===== src/rtl/des_pkg.sv =====
// Shared types and constants for the DES job controller and its helpers.
package des_pkg;

    localparam int ADDR_W = 6;
    localparam int DATA_W = 64;
    localparam int CNT_W  = 6;

    localparam logic ENC = 1'b0;
    localparam logic DEC = 1'b1;

    typedef enum logic [1:0] {
        IDLE  = 2'd0,
        FETCH = 2'd1,
        RUN   = 2'd2,
        RESP  = 2'd3
    } state_e;

endpackage


===== src/rtl/des_ctrl_if.sv =====
// Job request / result channel between a host and the DES controller.
interface des_ctrl_if;
    import des_pkg::*;

    // valid/ready: a transfer completes on a rising edge where both are high;
    // the sender holds valid and its payload stable until that edge.
    logic              req_valid;
    logic              req_ready;
    logic              req_mode;
    logic [ADDR_W-1:0] req_kaddr;
    logic [ADDR_W-1:0] req_maddr;

    logic              rsp_valid;
    logic              rsp_ready;
    logic [DATA_W-1:0] rsp_data;
    logic              rsp_mode;

    modport slave (
        input  req_valid, req_mode, req_kaddr, req_maddr, rsp_ready,
        output req_ready, rsp_valid, rsp_data, rsp_mode
    );

    modport master (
        output req_valid, req_mode, req_kaddr, req_maddr, rsp_ready,
        input  req_ready, rsp_valid, rsp_data, rsp_mode
    );

endinterface


===== src/rtl/des_lat_cnt.sv =====
// Loadable down-counter; done_o marks the last cycle of a loaded phase.
module des_lat_cnt
    import des_pkg::*;
(
    input  logic             clk,
    input  logic             rst_n,
    input  logic             load_i,
    input  logic [CNT_W-1:0] load_val_i,
    output logic             done_o
);

    logic [CNT_W-1:0] cnt_q, cnt_d;

    always_comb begin
        cnt_d = cnt_q;
        if (load_i) begin
            cnt_d = load_val_i;
        end else if (cnt_q != '0) begin
            cnt_d = cnt_q - CNT_W'(1);
        end
    end

    always_ff @(posedge clk or negedge rst_n) begin
        if (!rst_n) begin
            cnt_q <= '0;
        end else begin
            cnt_q <= cnt_d;
        end
    end

    // A phase loaded with N stays in that phase for N cycles, the last one flagged.
    assign done_o = (cnt_q == CNT_W'(1));

endmodule


===== src/rtl/des_ctrl.sv =====
// DES job controller: fetch key/message, launch the core, return the result.
// Optional DES_CTRL_PERF_EN adds a 16-bit completed-job counter on job_cnt.
module des_ctrl
    import des_pkg::*;
#(
    parameter int unsigned MEM_LAT  = 1,
    parameter int unsigned CORE_LAT = 17
)
(
    input  logic              clk,
    input  logic              rst_n,
    des_ctrl_if.slave         host,
    output logic              mem_en,
    output logic [ADDR_W-1:0] mem_add0,
    output logic [ADDR_W-1:0] mem_add1,
    output logic              core_start,
    input  logic [DATA_W-1:0] enc_data,
    input  logic [DATA_W-1:0] dec_data,
    output logic              busy,
    output state_e            dbg_state_o
`ifdef DES_CTRL_PERF_EN
    ,
    output logic [15:0]       job_cnt
`endif
);

    state_e            state_q, state_d;
    logic              mode_q, mode_d;
    logic [ADDR_W-1:0] kaddr_q, kaddr_d;
    logic [ADDR_W-1:0] maddr_q, maddr_d;
    logic [DATA_W-1:0] rsp_data_q, rsp_data_d;
    logic              start_q, start_d;

    logic              cnt_load;
    logic [CNT_W-1:0]  cnt_val;
    logic              cnt_done;

    // One counter serves both timed phases: loaded with MEM_LAT on accept,
    // reloaded with CORE_LAT on the FETCH->RUN transition.
    des_lat_cnt u_lat_cnt (
        .clk        (clk),
        .rst_n      (rst_n),
        .load_i     (cnt_load),
        .load_val_i (cnt_val),
        .done_o     (cnt_done)
    );

    always_comb begin
        state_d    = state_q;
        mode_d     = mode_q;
        kaddr_d    = kaddr_q;
        maddr_d    = maddr_q;
        rsp_data_d = rsp_data_q;
        start_d    = 1'b0;
        cnt_load   = 1'b0;
        cnt_val    = '0;
        unique case (state_q)
            IDLE: begin
                if (host.req_valid) begin
                    mode_d   = host.req_mode;
                    kaddr_d  = host.req_kaddr;
                    maddr_d  = host.req_maddr;
                    cnt_load = 1'b1;
                    cnt_val  = CNT_W'(MEM_LAT);
                    state_d  = FETCH;
                end
            end
            FETCH: begin
                if (cnt_done) begin
                    cnt_load = 1'b1;
                    cnt_val  = CNT_W'(CORE_LAT);
                    start_d  = 1'b1;
                    state_d  = RUN;
                end
            end
            RUN: begin
                if (cnt_done) begin
                    rsp_data_d = (mode_q == DEC) ? dec_data : enc_data;
                    state_d    = RESP;
                end
            end
            RESP: begin
                if (host.rsp_ready) begin
                    state_d = IDLE;
                end
            end
            default: state_d = IDLE;
        endcase
    end

    always_ff @(posedge clk or negedge rst_n) begin
        if (!rst_n) begin
            state_q    <= IDLE;
            mode_q     <= ENC;
            kaddr_q    <= '0;
            maddr_q    <= '0;
            rsp_data_q <= '0;
            start_q    <= 1'b0;
        end else begin
            state_q    <= state_d;
            mode_q     <= mode_d;
            kaddr_q    <= kaddr_d;
            maddr_q    <= maddr_d;
            rsp_data_q <= rsp_data_d;
            start_q    <= start_d;
        end
    end

    assign host.req_ready = (state_q == IDLE);
    assign host.rsp_valid = (state_q == RESP);
    assign host.rsp_data  = rsp_data_q;
    assign host.rsp_mode  = mode_q;

    assign mem_en      = (state_q == FETCH);
    assign mem_add0    = mem_en ? kaddr_q : '0;
    assign mem_add1    = mem_en ? maddr_q : '0;
    assign core_start  = start_q;
    assign busy        = (state_q != IDLE);
    assign dbg_state_o = state_q;

`ifdef DES_CTRL_PERF_EN
    logic [15:0] job_cnt_q;

    always_ff @(posedge clk or negedge rst_n) begin
        if (!rst_n) begin
            job_cnt_q <= '0;
        end else if ((state_q == RESP) && host.rsp_ready) begin
            job_cnt_q <= job_cnt_q + 16'd1;
        end
    end

    assign job_cnt = job_cnt_q;
`endif

endmodule


===== src/flat_wrapper.sv =====
// flat-port wrapper written by rule: the top's interface ports become plain ports
module des_ctrl_flat import des_pkg::*;
#(
    parameter int unsigned MEM_LAT  = 1,
    parameter int unsigned CORE_LAT = 17
)
  (clk, rst_n, mem_en, mem_add0, mem_add1, core_start, enc_data, dec_data, busy, dbg_state_o, host_req_valid, host_req_mode, host_req_kaddr, host_req_maddr, host_rsp_ready, host_req_ready, host_rsp_valid, host_rsp_data, host_rsp_mode);
  des_ctrl_if host_i ();
  input  logic clk;
  input  logic rst_n;
  output logic mem_en;
  output logic [ADDR_W-1:0] mem_add0;
  output logic [ADDR_W-1:0] mem_add1;
  output logic core_start;
  input  logic [DATA_W-1:0] enc_data;
  input  logic [DATA_W-1:0] dec_data;
  output logic busy;
  output state_e dbg_state_o;
  input wire logic [$bits(host_i.req_valid)-1:0] host_req_valid;
  input wire logic [$bits(host_i.req_mode)-1:0] host_req_mode;
  input wire logic [$bits(host_i.req_kaddr)-1:0] host_req_kaddr;
  input wire logic [$bits(host_i.req_maddr)-1:0] host_req_maddr;
  input wire logic [$bits(host_i.rsp_ready)-1:0] host_rsp_ready;
  output wire logic [$bits(host_i.req_ready)-1:0] host_req_ready;
  output wire logic [$bits(host_i.rsp_valid)-1:0] host_rsp_valid;
  output wire logic [$bits(host_i.rsp_data)-1:0] host_rsp_data;
  output wire logic [$bits(host_i.rsp_mode)-1:0] host_rsp_mode;
  assign host_i.req_valid = host_req_valid;
  assign host_i.req_mode = host_req_mode;
  assign host_i.req_kaddr = host_req_kaddr;
  assign host_i.req_maddr = host_req_maddr;
  assign host_i.rsp_ready = host_rsp_ready;
  assign host_req_ready = host_i.req_ready;
  assign host_rsp_valid = host_i.rsp_valid;
  assign host_rsp_data = host_i.rsp_data;
  assign host_rsp_mode = host_i.rsp_mode;
  des_ctrl #(.MEM_LAT(MEM_LAT), .CORE_LAT(CORE_LAT)) u_core (.clk(clk), .rst_n(rst_n), .host(host_i), .mem_en(mem_en), .mem_add0(mem_add0), .mem_add1(mem_add1), .core_start(core_start), .enc_data(enc_data), .dec_data(dec_data), .busy(busy), .dbg_state_o(dbg_state_o));
endmodule

===== config.mk =====
export PLATFORM = asap7
export DESIGN_NAME = des_ctrl_flat
export DESIGN_NICKNAME = d
export VERILOG_FILES = /design/src/rtl/des_pkg.sv /design/src/rtl/des_ctrl_if.sv /design/src/rtl/des_lat_cnt.sv /design/src/rtl/des_ctrl.sv /design/src/flat_wrapper.sv
export SDC_FILE = /design/constraint.sdc
export NUM_CORES = 1
export LEC_CHECK = 0
export ABC_AREA = 1
export ABC_CLOCK_PERIOD_IN_PS = 380
export BUFFER_PORTS_ARGS = -buffer_cell BUFx2_ASAP7_75t_R
export CAP_MARGIN = 25
export CORE_ASPECT_RATIO = 2
export CORE_MARGIN = 1
export CORE_UTILIZATION = 56
export CORNER = BC
export CTS_CLUSTER_SIZE = 24
export DETAILED_ROUTE_END_ITERATION = 8
export PLACE_DENSITY_LB_ADDON = 0.15
export SYNTH_ARGS = -nofsm -noshare
export SYNTH_HDL_FRONTEND = slang
export SYNTH_HIERARCHICAL = 1
export SYNTH_MINIMUM_KEEP_SIZE = 0
export SYNTH_SLANG_ARGS = --single-unit

===== constraint.sdc =====
# times in ps, capacitances in fF
create_clock -name clk -period 380 [get_ports clk]
set_clock_uncertainty 5 [all_clocks]
set_input_delay 57 -clock clk [delete_from_list [all_inputs] [get_ports clk]]
set_output_delay 57 -clock clk [all_outputs]
set_load 2 [all_outputs]

# ---- After elaboration in Yosys (flattened, before gate mapping)
# Index checks and enable logic that the tools add are counted.
dict set report word_totals {
  regBits 86
  in_bits 145
  output_inout_bits 84
  elab_cells 40
}
dict set report classes {
  n_addsub 1
  n_eq_ne 8
  muxes 17
  n_reduce_logical 7
}
# op n
set ops {}
lappend ops {{$mux W64} 1}
lappend ops {{$mux W6} 4}
lappend ops {{$pmux W6 S2} 1}
lappend ops {{$mux W2} 4}
lappend ops {{$pmux W2 S4} 1}
lappend ops {{$eq A6 B1 Y1 const B} 1}
lappend ops {{$ne A2 B2 Y1 const B} 3}
lappend ops {{$reduce_bool A6 Y1} 1}
lappend ops {{$sub A6 B1 Y6 const B} 1}
lappend ops {{$mux W5} 1}
lappend ops {{$eq A2 B2 Y1 const B} 2}
lappend ops {{$mux W1} 4}
lappend ops {{$reduce_and A2 Y1} 2}
lappend ops {{$reduce_and A4 Y1} 1}
lappend ops {{$reduce_bool A2 Y1} 2}
lappend ops {{$eq A2 B1 Y1 const B} 1}
lappend ops {{$logic_not A2 Y1} 1}
lappend ops {{$ne A2 B1 Y1 const B} 1}
lappend ops {{$pmux W1 S2} 1}

# ---- Longest topological paths before layout
# Gate-level depths: netlist of run 1.
dict set report depth {
  depth_word 4
  mapped_depth 10
  depth_no_buf 8
}

# ---- Cells and area by module
# The synthesis of run 1 kept the hierarchy.
# mod instances cells_each area_each_um2
set by_module_without_submodules {}
lappend by_module_without_submodules {des_ctrl 1 506 74.198}
lappend by_module_without_submodules {des_lat_cnt 1 45 6.474}

# ---- Least setup slack after synthesis of run 1
# No wires, ideal clock.
dict set report synth_timing {
  path_type {register to register}
  start {reg u_core.state_q[0] (netlist: u_core/dbg_state_o[0])}
  end {reg u_core.u_lat_cnt.cnt_q[3]}
  setup_time_ps 14.8
  arrival_time_ps 206.7
  setup_slack_ps 153.5
  path_stages_with_launch 11
  path_buffers 3
  synth_period_minus_slack_ps 226.5
  path_cell_list {DFFASRHQNx1 BUFx4f NAND2x2 NOR2x2 BUFx2 AO21x1 BUFx6f INVx4 OR2x2 OAI21x1 NOR2x2}
}
dict set report synth_between {
  elab_chain_len 3
  elab_cells_between_ends 6
}
# item line
set synth_lines {}
lappend synth_lines {{start: declaration} des_ctrl.sv:27} ;# state_e state_q, state_d;
lappend synth_lines {{start signal: assignment} des_ctrl.sv:100} ;# state_q <= state_d;
lappend synth_lines {{$eq A2 B1 Y1 / $logic_not A2 Y1 (equally long branches)} des_ctrl.sv:57} ;# unique case (state_q)
lappend synth_lines {{$pmux W1 S2 *} des_ctrl.sv:57}
lappend synth_lines {{named net u_core.cnt_load} des_ctrl.sv:34} ;# logic cnt_load;
lappend synth_lines {{$mux W6 / $reduce_bool A2 Y1 (equally long branches)} --}
lappend synth_lines {{end signal: assignment} des_lat_cnt.sv:27} ;# cnt_q <= cnt_d;
lappend synth_lines {{end: declaration} des_lat_cnt.sv:12} ;# logic [CNT_W-1:0] cnt_q, cnt_d;
# The timed path passes the listed nets; every way through them passes the cells marked *.
# A chain may end at the register's enable or synchronous reset.

# ---- Worst setup path in the final report of run 1
dict set report layout_timing {
  start {reg u_core.state_q[0] (netlist: u_core/dbg_state_o[0])}
  end {out mem_add0[4]}
}
dict set report layout_between {
  elab_chain_len 2
}
# item line
set layout_lines {}
lappend layout_lines {{$eq A2 B1 Y1} des_ctrl.sv:114} ;# assign mem_en = (state_q == FETCH);
lappend layout_lines {{$mux W6} des_ctrl.sv:115} ;# assign mem_add0 = mem_en ? kaddr_q : '0;
lappend layout_lines {{end: declaration} flat_wrapper.sv:12} ;# output logic [ADDR_W-1:0] mem_add0;
# Every way passes these cells.

==> results of run 1 <==
[critical path, delay by kind of cell (launching register included)]
family	cells	cell delay, ps
flip-flops	1	80
AND/OR/NAND/NOR	2	22
buffers and inverters	3	61
[cell usage in the layout, fill, tap and decap left out, drive strengths merged]
master and count:
TIELO 4, AO21 15, AND3 1, NAND3 3, NOR2 35, OAI21 70
DFFASRHQN 86, XOR2 2, AND2 69, OR2 2, NOR3 1, INV 81
OA21 1, TIEHI 86, NAND2 80, AND4 1, AOI21 69, XNOR2 1
BUF 250
[flip-flops by register name, indices dropped and copies added (netlist names)]
register,count
u_core/host.rsp_data,64
u_core/kaddr_q,6
u_core/maddr_q,6
u_core/u_lat_cnt/cnt_q,6
u_core/dbg_state_o,2
u_core/core_start,1
u_core/host.rsp_mode,1
[cell families after synthesis]
logic type                after synthesis  share of synthesized area
xor gates and xnor gates                3                    0.00596
other                                   3                    0.00163
and+or+nand+nor                       192                      0.260
DFF                                    86                      0.404
buffers and inverters                 112                      0.110
AOI/OAI and AO/OA                     155                      0.219
[routing by layer]
layer | vias up | routed length [um] | GRT usage
M7 | - | 0 | 0
M6 | 0 | 0 | 0
M5 | 0 | 123 | 0.0517
M4 | 141 | 130 | 0.0333
M3 | 357 | 976 | 0.246
M2 | 2979 | 503 | 0.194
M1 | 2215 | - | -
[per-stage QoR]
stage	utilization	total power, mW	hold WS [ps]	area [um^2]
after floorplan	-	1.79	35.1	84.5
after global placement	0.719	2.04	43.6	101
after detailed placement	0.719	2.07	43.9	101
after CTS	0.732	2.29	11.9	103
after global routing	0.732	2.35	10.6	103
final	0.732	2.27	14.0	103
[power breakdown]
part / total, mW / internal (mW) / switching, mW
logic: 1.34 / 0.567 / 0.772
registers: 0.711 / 0.591 / 0.120
clock network: 0.224 / 0.104 / 0.120
total: 2.27 / 1.26 / 1.01
[worst max-delay path by stage]
stage / from / to / slack, ps / depth (start not counted)
finish: u_core/dbg_state_o[0] / mem_add0[4] / 98 / 5
global route: u_core/dbg_state_o[0] / mem_en / 90 / 5
CTS: u_core/dbg_state_o[0] / mem_en / 99 / 5
detailed placement: u_core/dbg_state_o[1] / u_core/u_lat_cnt/cnt_q[3] / 102 / 7
global placement: u_core/dbg_state_o[1] / u_core/u_lat_cnt/cnt_q[3] / 110 / 7
floorplan: u_core/dbg_state_o[0] / u_core/u_lat_cnt/cnt_q[3] / 153 / 10
[final cells by class]
class                   count  area share
clock buffers              12      0.0145
clock inverters             4     0.00325
inverters                  77      0.0411
multi-input cells         350       0.379
flip-flops and latches     86       0.316
well taps                 124      0.0350
tie cells                  90      0.0381
repair buffers            238       0.173
==> impl_results.md, run 1 <==
- Synth area leader: DFFASRHQNx1
- Crit path max-delay cell type: DFFASRHQNx1
- Mapped Cells: 551
- Seq/Total Area, Yosys: 0.404
- Synth Register Bits: between 80 and 90
- Hold Path Class: in2reg
- FF+latch area: 32.6 um^2
- CP Capture Type: primary output
- Hold_sp: host_req_kaddr[2]
- Slew Limit Fails: 0
- Io pins: ~230
- Synthesized area: approximately 81 um^2
- # DRC: 0
- Placed cell count: a little under 1000
- Worst slew pin tran: around 150 ps
- Clock sink count: 86
- GP Congestion: 0.553
- DIE AREA: 199 um^2
- Place WS: roughly 100 ps
- Clock tree from TritonCTS: built
- Crit path largest cell delay: 80 ps
- WL final: around 1.7 mm
- Synth area leaders: DFFASRHQNx1 40%, NAND2x2 11%, OAI21x1 10%, AOI21x1 10%, AND2x2 7.5%
- Async set or reset register ratio after synthesis: 1.00
- Rel. slew slack: 0.523
- Worst Reg-to-Reg Cells: 7
- RSZ-0062 raised after global routing: false
- Drt wl/cell: around 1.8 um
- Area Overhead vs Synth: 28.0%
- Crit path arrival time: approximately 220 ps
- Vias in the first global route: ~5600
- Core area: 141 um^2
- Drt pass-1 iters: 3
- Fin crit share: 0.741
- CTS Hold Buffers Added: 0
- Clock root buffer: BUFx4
- Clock latency on the worst-skew pair: 47 ps
- Ant diodes: 0
- Yosys cell types: 29
- Startpoint types: flop
- Final min period: 282 ps
- Commonest cells post-synth: 86 x DFFASRHQNx1, 70 x OAI21x1, 69 x AND2x2, 69 x AOI21x1, 60 x NAND2x2
- Critical Path RT: between 300 and 400 ps
- Share of layout cells above drive strength 1: 0.524
- CP cell instances: INVx3 -> NAND2x1 -> BUFx3 -> NOR2x1 -> BUFx2
- Starting density of the core: 0.572
- H-tree levels: 3
- Die extent in y: ~19 um
- Largest net degree at the start of global routing: 66
- Pwr per Cell Area: roughly 22000 mW/mm^2
- TritonCTS Buffers: 9
- Worst Path Max Fanout: 15
- Post-CTS setup buffer count: 0
- Reg-to-reg startpoint: u_core/dbg_state_o[1]
- Max Root-Sink Buffers: 2
- PortBufs: between 200 and 250
- Starting DRT DRC Count: approximately 110
- Hold EP: u_core/kaddr_q[2]
- Fillers: 801
- # setup viols final: 0
- Area occupied by multi-input gates: between 30 and 40 um^2
- Status: completed
- Worst-path clk slew: 21 ps
- Die width: 10.5 um
- Pleak: 53.9 nW
- Tot GR Track Use: 0.108
- Primary FF master, synth: DFFASRHQNx1
- First-pass GRT wire length: 2.75 mm
- WHS Path Cells: 2
- Setup TNS: 0 ps
- Site Rows: 62
- Yosys warnings: 34
- Final nets: approximately 1000
- Max_cap viols: 0
- Hpwl dp: between 1 and 1.5 mm
- Synthesized area per cell: ~0.15 um^2
- Flop2flop setup slack: 101 ps
- Remaining Overflow, GRT: 0
- Max VDD drop: between 0.007 and 0.008 V
- Final worst slack: around 100 ps
- Non-filler instance count after layout: between 900 and 1000
- Vias per inst: ~5.8
- Synth top area share: 0.404
- Final hold violations: 0
- RR Endpoint: u_core/u_lat_cnt/cnt_q[3]
- Critical Setup Path Class: reg2out
- Post-cts resize count: 0
- Total number of vias: between 5000 and 6000
- Antenna viol nets, final: 0
- Most common cell in the netlist: DFFASRHQNx1
- Highest Clock Rate: roughly 3600 MHz
Power figures use the tool's default switching activity.
==> inputs of run 2 (changes only) <==
--- a/config.mk
+++ b/config.mk
@@ -6,12 +6,12 @@
 export NUM_CORES = 1
 export LEC_CHECK = 0
 export ABC_AREA = 1
-export ABC_CLOCK_PERIOD_IN_PS = 380
+export ABC_CLOCK_PERIOD_IN_PS = 230
 export BUFFER_PORTS_ARGS = -buffer_cell BUFx2_ASAP7_75t_R
 export CAP_MARGIN = 25
 export CORE_ASPECT_RATIO = 2
 export CORE_MARGIN = 1
-export CORE_UTILIZATION = 56
+export CORE_UTILIZATION = 47
 export CORNER = BC
 export CTS_CLUSTER_SIZE = 24
 export DETAILED_ROUTE_END_ITERATION = 8
==> constraint.sdc (replaced) <==
# times in ps, capacitances in fF
create_clock -name clk -period 230 [get_ports clk]
set_clock_uncertainty 5 [all_clocks]
set_input_delay 34.5 -clock clk [delete_from_list [all_inputs] [get_ports clk]]
set_output_delay 34.5 -clock clk [all_outputs]
set_load 2 [all_outputs]
==> impl_results.md, run 2 (same netlist as run 1, synthesis figures left out) <==
- Io pins: 229 (unchanged)
- RSZ-0062 raised after global routing: false (unchanged)
- Startpoint types: flop (unchanged)
- Die extent in y: 20.5 um (was 19.0 um)
- Max reg flops: 64 (unchanged)
- Remaining Overflow, GRT: 0 (unchanged)
- Combinational power share: 0.616 (was 0.589)
- Commonest cells after routing, fill and taps aside: 307 x BUFx2, 86 x DFFASRHQNx1, 86 x TIEHIx1, 70 x OAI21x1 (was 228 x BUFx2, 86 x DFFASRHQNx1, 86 x TIEHIx1, 70 x OAI21x1)
- Slew Limit Fails: 0 (unchanged)
- Hold Path Class: in2reg (unchanged)
- Total number of vias: 6049 (was 5692)
- First-pass GRT wire length: 3.03 mm (was 2.75 mm)
- # setup viols final: 0 (unchanged)
- Sequential fraction of design power: 0.296 (was 0.313)
- Crit path arrival time: 179 ps (was 220 ps)
- Max_cap viols: 0 (unchanged)
- FF+latch area: 32.6 um^2 (unchanged)
- Vias per inst: 5.55 (was 5.80)
- Internal power: 2.14 mW (was 1.26 mW)
- TritonCTS Buffers: 9 (unchanged)
- CP cell instances: INVx3 -> NAND2x1 -> BUFx4f -> NOR2x1 -> BUFx2 (was INVx3 -> NAND2x1 -> BUFx3 -> NOR2x1 -> BUFx2)
- Drt wl/cell: 1.70 um (was 1.77 um)
- Non-filler instance count after layout: 1090 (was 981)
- Fillers: 913 (was 801)
- Switching Fraction: 0.440 (was 0.445)
- Final nets: 1096 (was 997)
- Largest net degree at the start of global routing: 66 (unchanged)
- Clock tree from TritonCTS: built (unchanged)
- # DRC: 0 (unchanged)
- H-tree levels: 3 (unchanged)
- Core area: 170 um^2 (was 141 um^2)
- Clock power share: 0.088 (was 0.099)
- Crit path max-delay cell type: DFFASRHQNx1 (unchanged)
- Setup TNS: 0 ps (unchanged)
- Final min period: 218 ps
- Critical Setup Path Class: reg2out (unchanged)
- Final hold violations: 0 (unchanged)
- Fin crit share: 0.949
- Total chip power: 3.82 mW (was 2.27 mW)
- Fin Hold WS: 2.93 ps (was 14.0 ps)
- GP Congestion: 0.562 (was 0.553)
- Die width: 11.3 um (was 10.5 um)
- Starting density of the core: 0.476 (was 0.572)
- Crit path largest cell delay: 50 ps (was 80 ps)
- Starting DRT DRC Count: 84 (was 111)
- DIE AREA: 231 um^2 (was 199 um^2)
- Highest Clock Rate: between 4000 and 5000 MHz
- Area occupied by multi-input gates: 39.2 um^2 (unchanged)
- Drt pass-1 iters: 3 (unchanged)
- Max VDD drop: 0.00900 V (was 0.00739 V)
- Vias in the first global route: 6429 (was 5638)
- Status: completed (unchanged)
- Hpwl dp: 1.53 mm (was 1.46 mm)
- Antenna viol nets, final: 0 (unchanged)
- PortBufs: 228 (unchanged)
- Clock root buffer: BUFx4 (unchanged)
- CP Capture Type: primary output (unchanged)
- Worst slew pin tran: 131 ps (was 153 ps)
- Max Root-Sink Buffers: 2 (unchanged)
- Pleak: 60.1 nW (was 53.9 nW)
- Clock sink count: 86 (unchanged)
- Critical Path RT: 191 ps (was 318 ps)
- Ant diodes: 0 (unchanged)
- Final worst slack: 11.8 ps (was 98.5 ps)
- Rel. slew slack: 0.590 (was 0.523)
- Share of layout cells above drive strength 1: 0.572 (was 0.524)
- WL final: 1.85 mm (was 1.73 mm)
- Worst-path clk slew: 20 ps (was 21 ps)
- Commonest non-fill, non-tap cell in the layout: BUFx2 (unchanged)
- Place WS: 18.4 ps (was 102 ps)
- Site Rows: 68 (was 62)
- Pwr per Cell Area: 34400 mW/mm^2 (was 22000 mW/mm^2)
- Area Overhead vs Synth: 38.0% (was 28.0%)
- Tot GR Track Use: 0.103 (was 0.108)
- Placed cell count: 995 (was 965)
- Sw Pwr: 1.68 mW (was 1.01 mW)
- Clock latency on the worst-skew pair: 48 ps (was 47 ps)
- Worst Path Max Fanout: 14 (was 15)
==> run 2: power groups by stage <==
| stage | Sequential (mW) | Clock [mW] | Combinational, mW |
|---|---|---|---|
| finish | 1.13 | 0.335 | 2.36 |
| global route | 1.14 | 0.358 | 2.47 |
| CTS | 1.13 | 0.343 | 2.38 |
| detailed placement | 1.17 | 0 | 2.32 |
| global placement | 1.16 | 0 | 2.29 |
| floorplan | 1.15 | 0 | 1.80 |
==> run 2: final cells by class <==
type                            instances  share of cell area
Multi-Input combinational cell        350               0.352
Clock inverter                          3             0.00210
Sequential cell                        86               0.293
Clock buffer                           11              0.0119
Timing Repair Buffer                  337               0.232
Inverter                               77              0.0381
Tap cell                              136              0.0356
Tie cell                               90              0.0354
==> run 2: worst paths after layout <==
kind | start | to | slack, ps | cells after the start
setup / recovery | u_core/dbg_state_o[0] | mem_add1[1] | 12 | 5
hold / removal | enc_data[50] | u_core/host.rsp_data[50] | 3 | 4
setup reg to reg | u_core/u_lat_cnt/cnt_q[3] | u_core/host.rsp_data[32] | 13 | 6
hold reg to reg | u_core/u_lat_cnt/cnt_q[0] | u_core/u_lat_cnt/cnt_q[0] | 43 | 2
max in group asynchronous | rst_n | u_core/host.rsp_data[54] | 185 | 3
min in group asynchronous | rst_n | u_core/host.rsp_data[22] | 11 | 3
==> run 2: stage by stage <==
stage,instance area (um^2),util
after floorplan,84.5,-
after global placement,104,0.612
after detailed placement,104,0.612
after CTS,111,0.656
after global routing,111,0.657
final,111,0.657
==> run 2: critical path, delay by kind of cell, from the launching register on <==
| kind | cells | cell delay, ps |
|---|---|---|
| flops | 1 | 50 |
| buf+inv | 3 | 52 |
| simple gates | 2 | 23 |
==> run 2: metal layers <==
layer	routed length (um)	vias to the layer above	track usage
M7	0	-	0
M6	0	0	0
M5	133	0	0.0511
M4	149	131	0.0333
M3	1040	343	0.238
M2	529	3163	0.173
M1	-	2412	-
==> run 2: what timing repair did <==
| item | 4_1_cts | 5_1_grt |
|---|---|---|
| setup buffers | 2 | 0 |
| endpoints found under the hold margin | 85 | 0 |
| setup endpoints to repair | 12 | 8 |
| hold buffers | 79 | 0 |
| gates resized for setup | 0 | 1 |
==> inputs of run 3 (changes only) <==
--- a/config.mk
+++ b/config.mk
@@ -9,9 +9,11 @@
 export ABC_CLOCK_PERIOD_IN_PS = 230
 export BUFFER_PORTS_ARGS = -buffer_cell BUFx2_ASAP7_75t_R
 export CAP_MARGIN = 25
+export CELL_PAD_IN_SITES_DETAIL_PLACEMENT = 1
+export CELL_PAD_IN_SITES_GLOBAL_PLACEMENT = 1
 export CORE_ASPECT_RATIO = 2
 export CORE_MARGIN = 1
-export CORE_UTILIZATION = 47
+export CORE_UTILIZATION = 36
 export CORNER = BC
 export CTS_CLUSTER_SIZE = 24
 export DETAILED_ROUTE_END_ITERATION = 8
==> impl_results.md, run 3 (same netlist as run 1, synthesis figures left out) <==
- RSZ-0062 raised after global routing: true (was false)
- Max_cap viols: 0 (unchanged)
- Placed cell count: 1016 (was 995)
- CP Capture Type: flop (was primary output)
- Area Overhead vs Synth: 41.0% (was 38.0%)
- Die width: 12.6 um (was 11.3 um)
- DR WL M3: 901 um (was 1.04 mm)
- PortBufs: 228 (unchanged)
- Drt pass-1 iters: 2 (was 3)
- Hold Path Class: in2reg (unchanged)
- Pwr per Cell Area: 33800 mW/mm^2 (was 34400 mW/mm^2)
- Drt wl/cell: 1.68 um (was 1.70 um)
- Slew Limit Fails: 0 (unchanged)
- Site Rows: 78 (was 68)
- Highest Clock Rate: 4480 MHz (was 4580 MHz)
- Total number of vias: 6089 (was 6049)
- M2 wire length: 731 um (was 529 um)
- Rel. slew slack: 0.709 (was 0.590)
- H-tree levels: 3 (unchanged)
- Io pins: 229 (unchanged)
- Startpoint types: flop (unchanged)
- Routed wl M4: 184 um (was 149 um)
- Final min period: 223 ps (was 218 ps)
- Worst-path clk slew: 19 ps (was 20 ps)
- Fin crit share: 0.970 (was 0.949)
- Vias in the first global route: 6223 (was 6429)
- Final nets: 1123 (was 1096)
- Worst Path Max Fanout: 20 (was 14)
- Non-filler instance count after layout: 1138 (was 1090)
- Share of layout cells above drive strength 1: 0.585 (was 0.572)
- Final Core Density: 0.513 (was 0.657)
- Largest net degree at the start of global routing: 36 (was 66)
- Ant diodes: 0 (unchanged)
- Hpwl dp: 1.50 mm (was 1.53 mm)
- Status: completed (unchanged)
- Remaining Overflow, GRT: 0 (unchanged)
- Final worst slack: 6.80 ps (was 11.8 ps)
- GP Congestion: 0.523 (was 0.562)
- Tot GR Track Use: 0.0815 (was 0.103)
- DIE AREA: 292 um^2 (was 231 um^2)
- Starting DRT DRC Count: 93 (was 84)
- WL final: 1.91 mm (was 1.85 mm)
- Max reg flops: 64 (unchanged)
- Clock latency on the worst-skew pair: 49 ps (was 48 ps)
- TritonCTS Buffers: 9 (unchanged)
- Fillers: 1680 (was 913)
- Place WS: 10.2 ps (was 18.4 ps)
- Clock root buffer: BUFx4 (unchanged)
- First-pass GRT wire length: 3.07 mm (was 3.03 mm)
- Crit path arrival time: 252 ps (was 179 ps)
- Clock tree from TritonCTS: built (unchanged)
- Commonest cells after routing, fill and taps aside: 336 x BUFx2, 86 x DFFASRHQNx1, 86 x TIEHIx1, 70 x OAI21x1 (was 307 x BUFx2, 86 x DFFASRHQNx1, 86 x TIEHIx1, 70 x OAI21x1)
- Worst slew pin tran: 93.3 ps (was 131 ps)
- Max VDD drop: 0.0129 V (was 0.00900 V)
- Pleak: 60.7 nW (was 60.1 nW)
- Antenna viol nets, final: 0 (unchanged)
- Starting density of the core: 0.364 (was 0.476)
- Clock sink count: 86 (unchanged)
- Vias per inst: 5.35 (was 5.55)
- Max Root-Sink Buffers: 2 (unchanged)
- # setup viols final: 0 (unchanged)
- Critical Path RT: 259 ps (was 191 ps)
- Fin Hold WS: 2.86 ps (was 2.93 ps)
- Final hold violations: 0 (unchanged)
- Commonest non-fill, non-tap cell in the layout: BUFx2 (unchanged)
- # DRC: 0 (unchanged)
- Core area: 222 um^2 (was 170 um^2)
- Die extent in y: 23.2 um (was 20.5 um)
- Critical Setup Path Class: reg2reg (was reg2out)
run 3: cell types whose count changed in the layout (fill, tap and decap cells not counted), sizes merged:
cell | previous run | this run
BUF | 348 | 379
INV | 80 | 77
run 3: cell type report:
type	instances	area, um^2	area share
clock buffers	15	1.72	0.0151
inverters	77	4.24	0.0373
multi-input cells	350	39.2	0.344
flip-flops and latches	86	32.6	0.287
well taps	156	4.55	0.0400
tie cells	90	3.94	0.0346
repair buffers	364	27.6	0.242
run 3: metrics by stage:
stage / instance area, um^2 / total power [mW] / setup TNS [ps]
after floorplan: 84.5 / 2.95 / 0
after global placement: 104 / 3.45 / 0
after detailed placement: 104 / 3.46 / 0
after CTS: 112 / 3.88 / 0
after global routing: 114 / 4.02 / -0.172
final: 114 / 3.85 / 0
run 3: final timing paths:
check | depth (start not counted) | slack, ps | start | endpoint
min in group asynchronous | 3 | 9 | rst_n | u_core/host.rsp_data[44]
max reg2reg | 6 | 7 | u_core/u_lat_cnt/cnt_q[3] | u_core/host.rsp_data[49]
min reg2reg | 2 | 43 | u_core/u_lat_cnt/cnt_q[0] | u_core/u_lat_cnt/cnt_q[0]
max | 6 | 7 | u_core/u_lat_cnt/cnt_q[3] | u_core/host.rsp_data[49]
min | 4 | 3 | enc_data[14] | u_core/host.rsp_data[14]
max in group asynchronous | 4 | 162 | rst_n | u_core/u_lat_cnt/cnt_q[1]
run 3: power breakdown:
| part | leakage, nW | switching (mW) | internal [mW] |
|---|---|---|---|
| Combinational | 48.9 | 1.33 | 1.03 |
| Clock | 1.35 | 0.183 | 0.178 |
| Sequential | 10.4 | 0.149 | 0.977 |
run 3: worst max-delay path, stage by stage, from the launching register on:
cell         delay [ps]
DFFASRHQNx1          45
AND2x2               21
AND4x2               30
INVx1                15
OR2x6                30
BUFx10               33
OAI21x1              15
run 3: what timing repair did:
action                     in CTS  in global routing
hold endpoints to repair       94                 18
setup buffers                   2                  0
resized for setup               0                  3
hold buffers                   87                 18
setup endpoints to repair      12                 11
run 3: per-layer routing:
layer | GRT usage | vias up | part of all wire
M1 | - | 2466 | -
M2 | 0.172 | 3217 | 0.38
M3 | 0.159 | 308 | 0.47
M4 | 0.0398 | 98 | 0.096
M5 | 0.0311 | 0 | 0.048
M6 | 0 | 0 | 0
M7 | 0 | - | 0
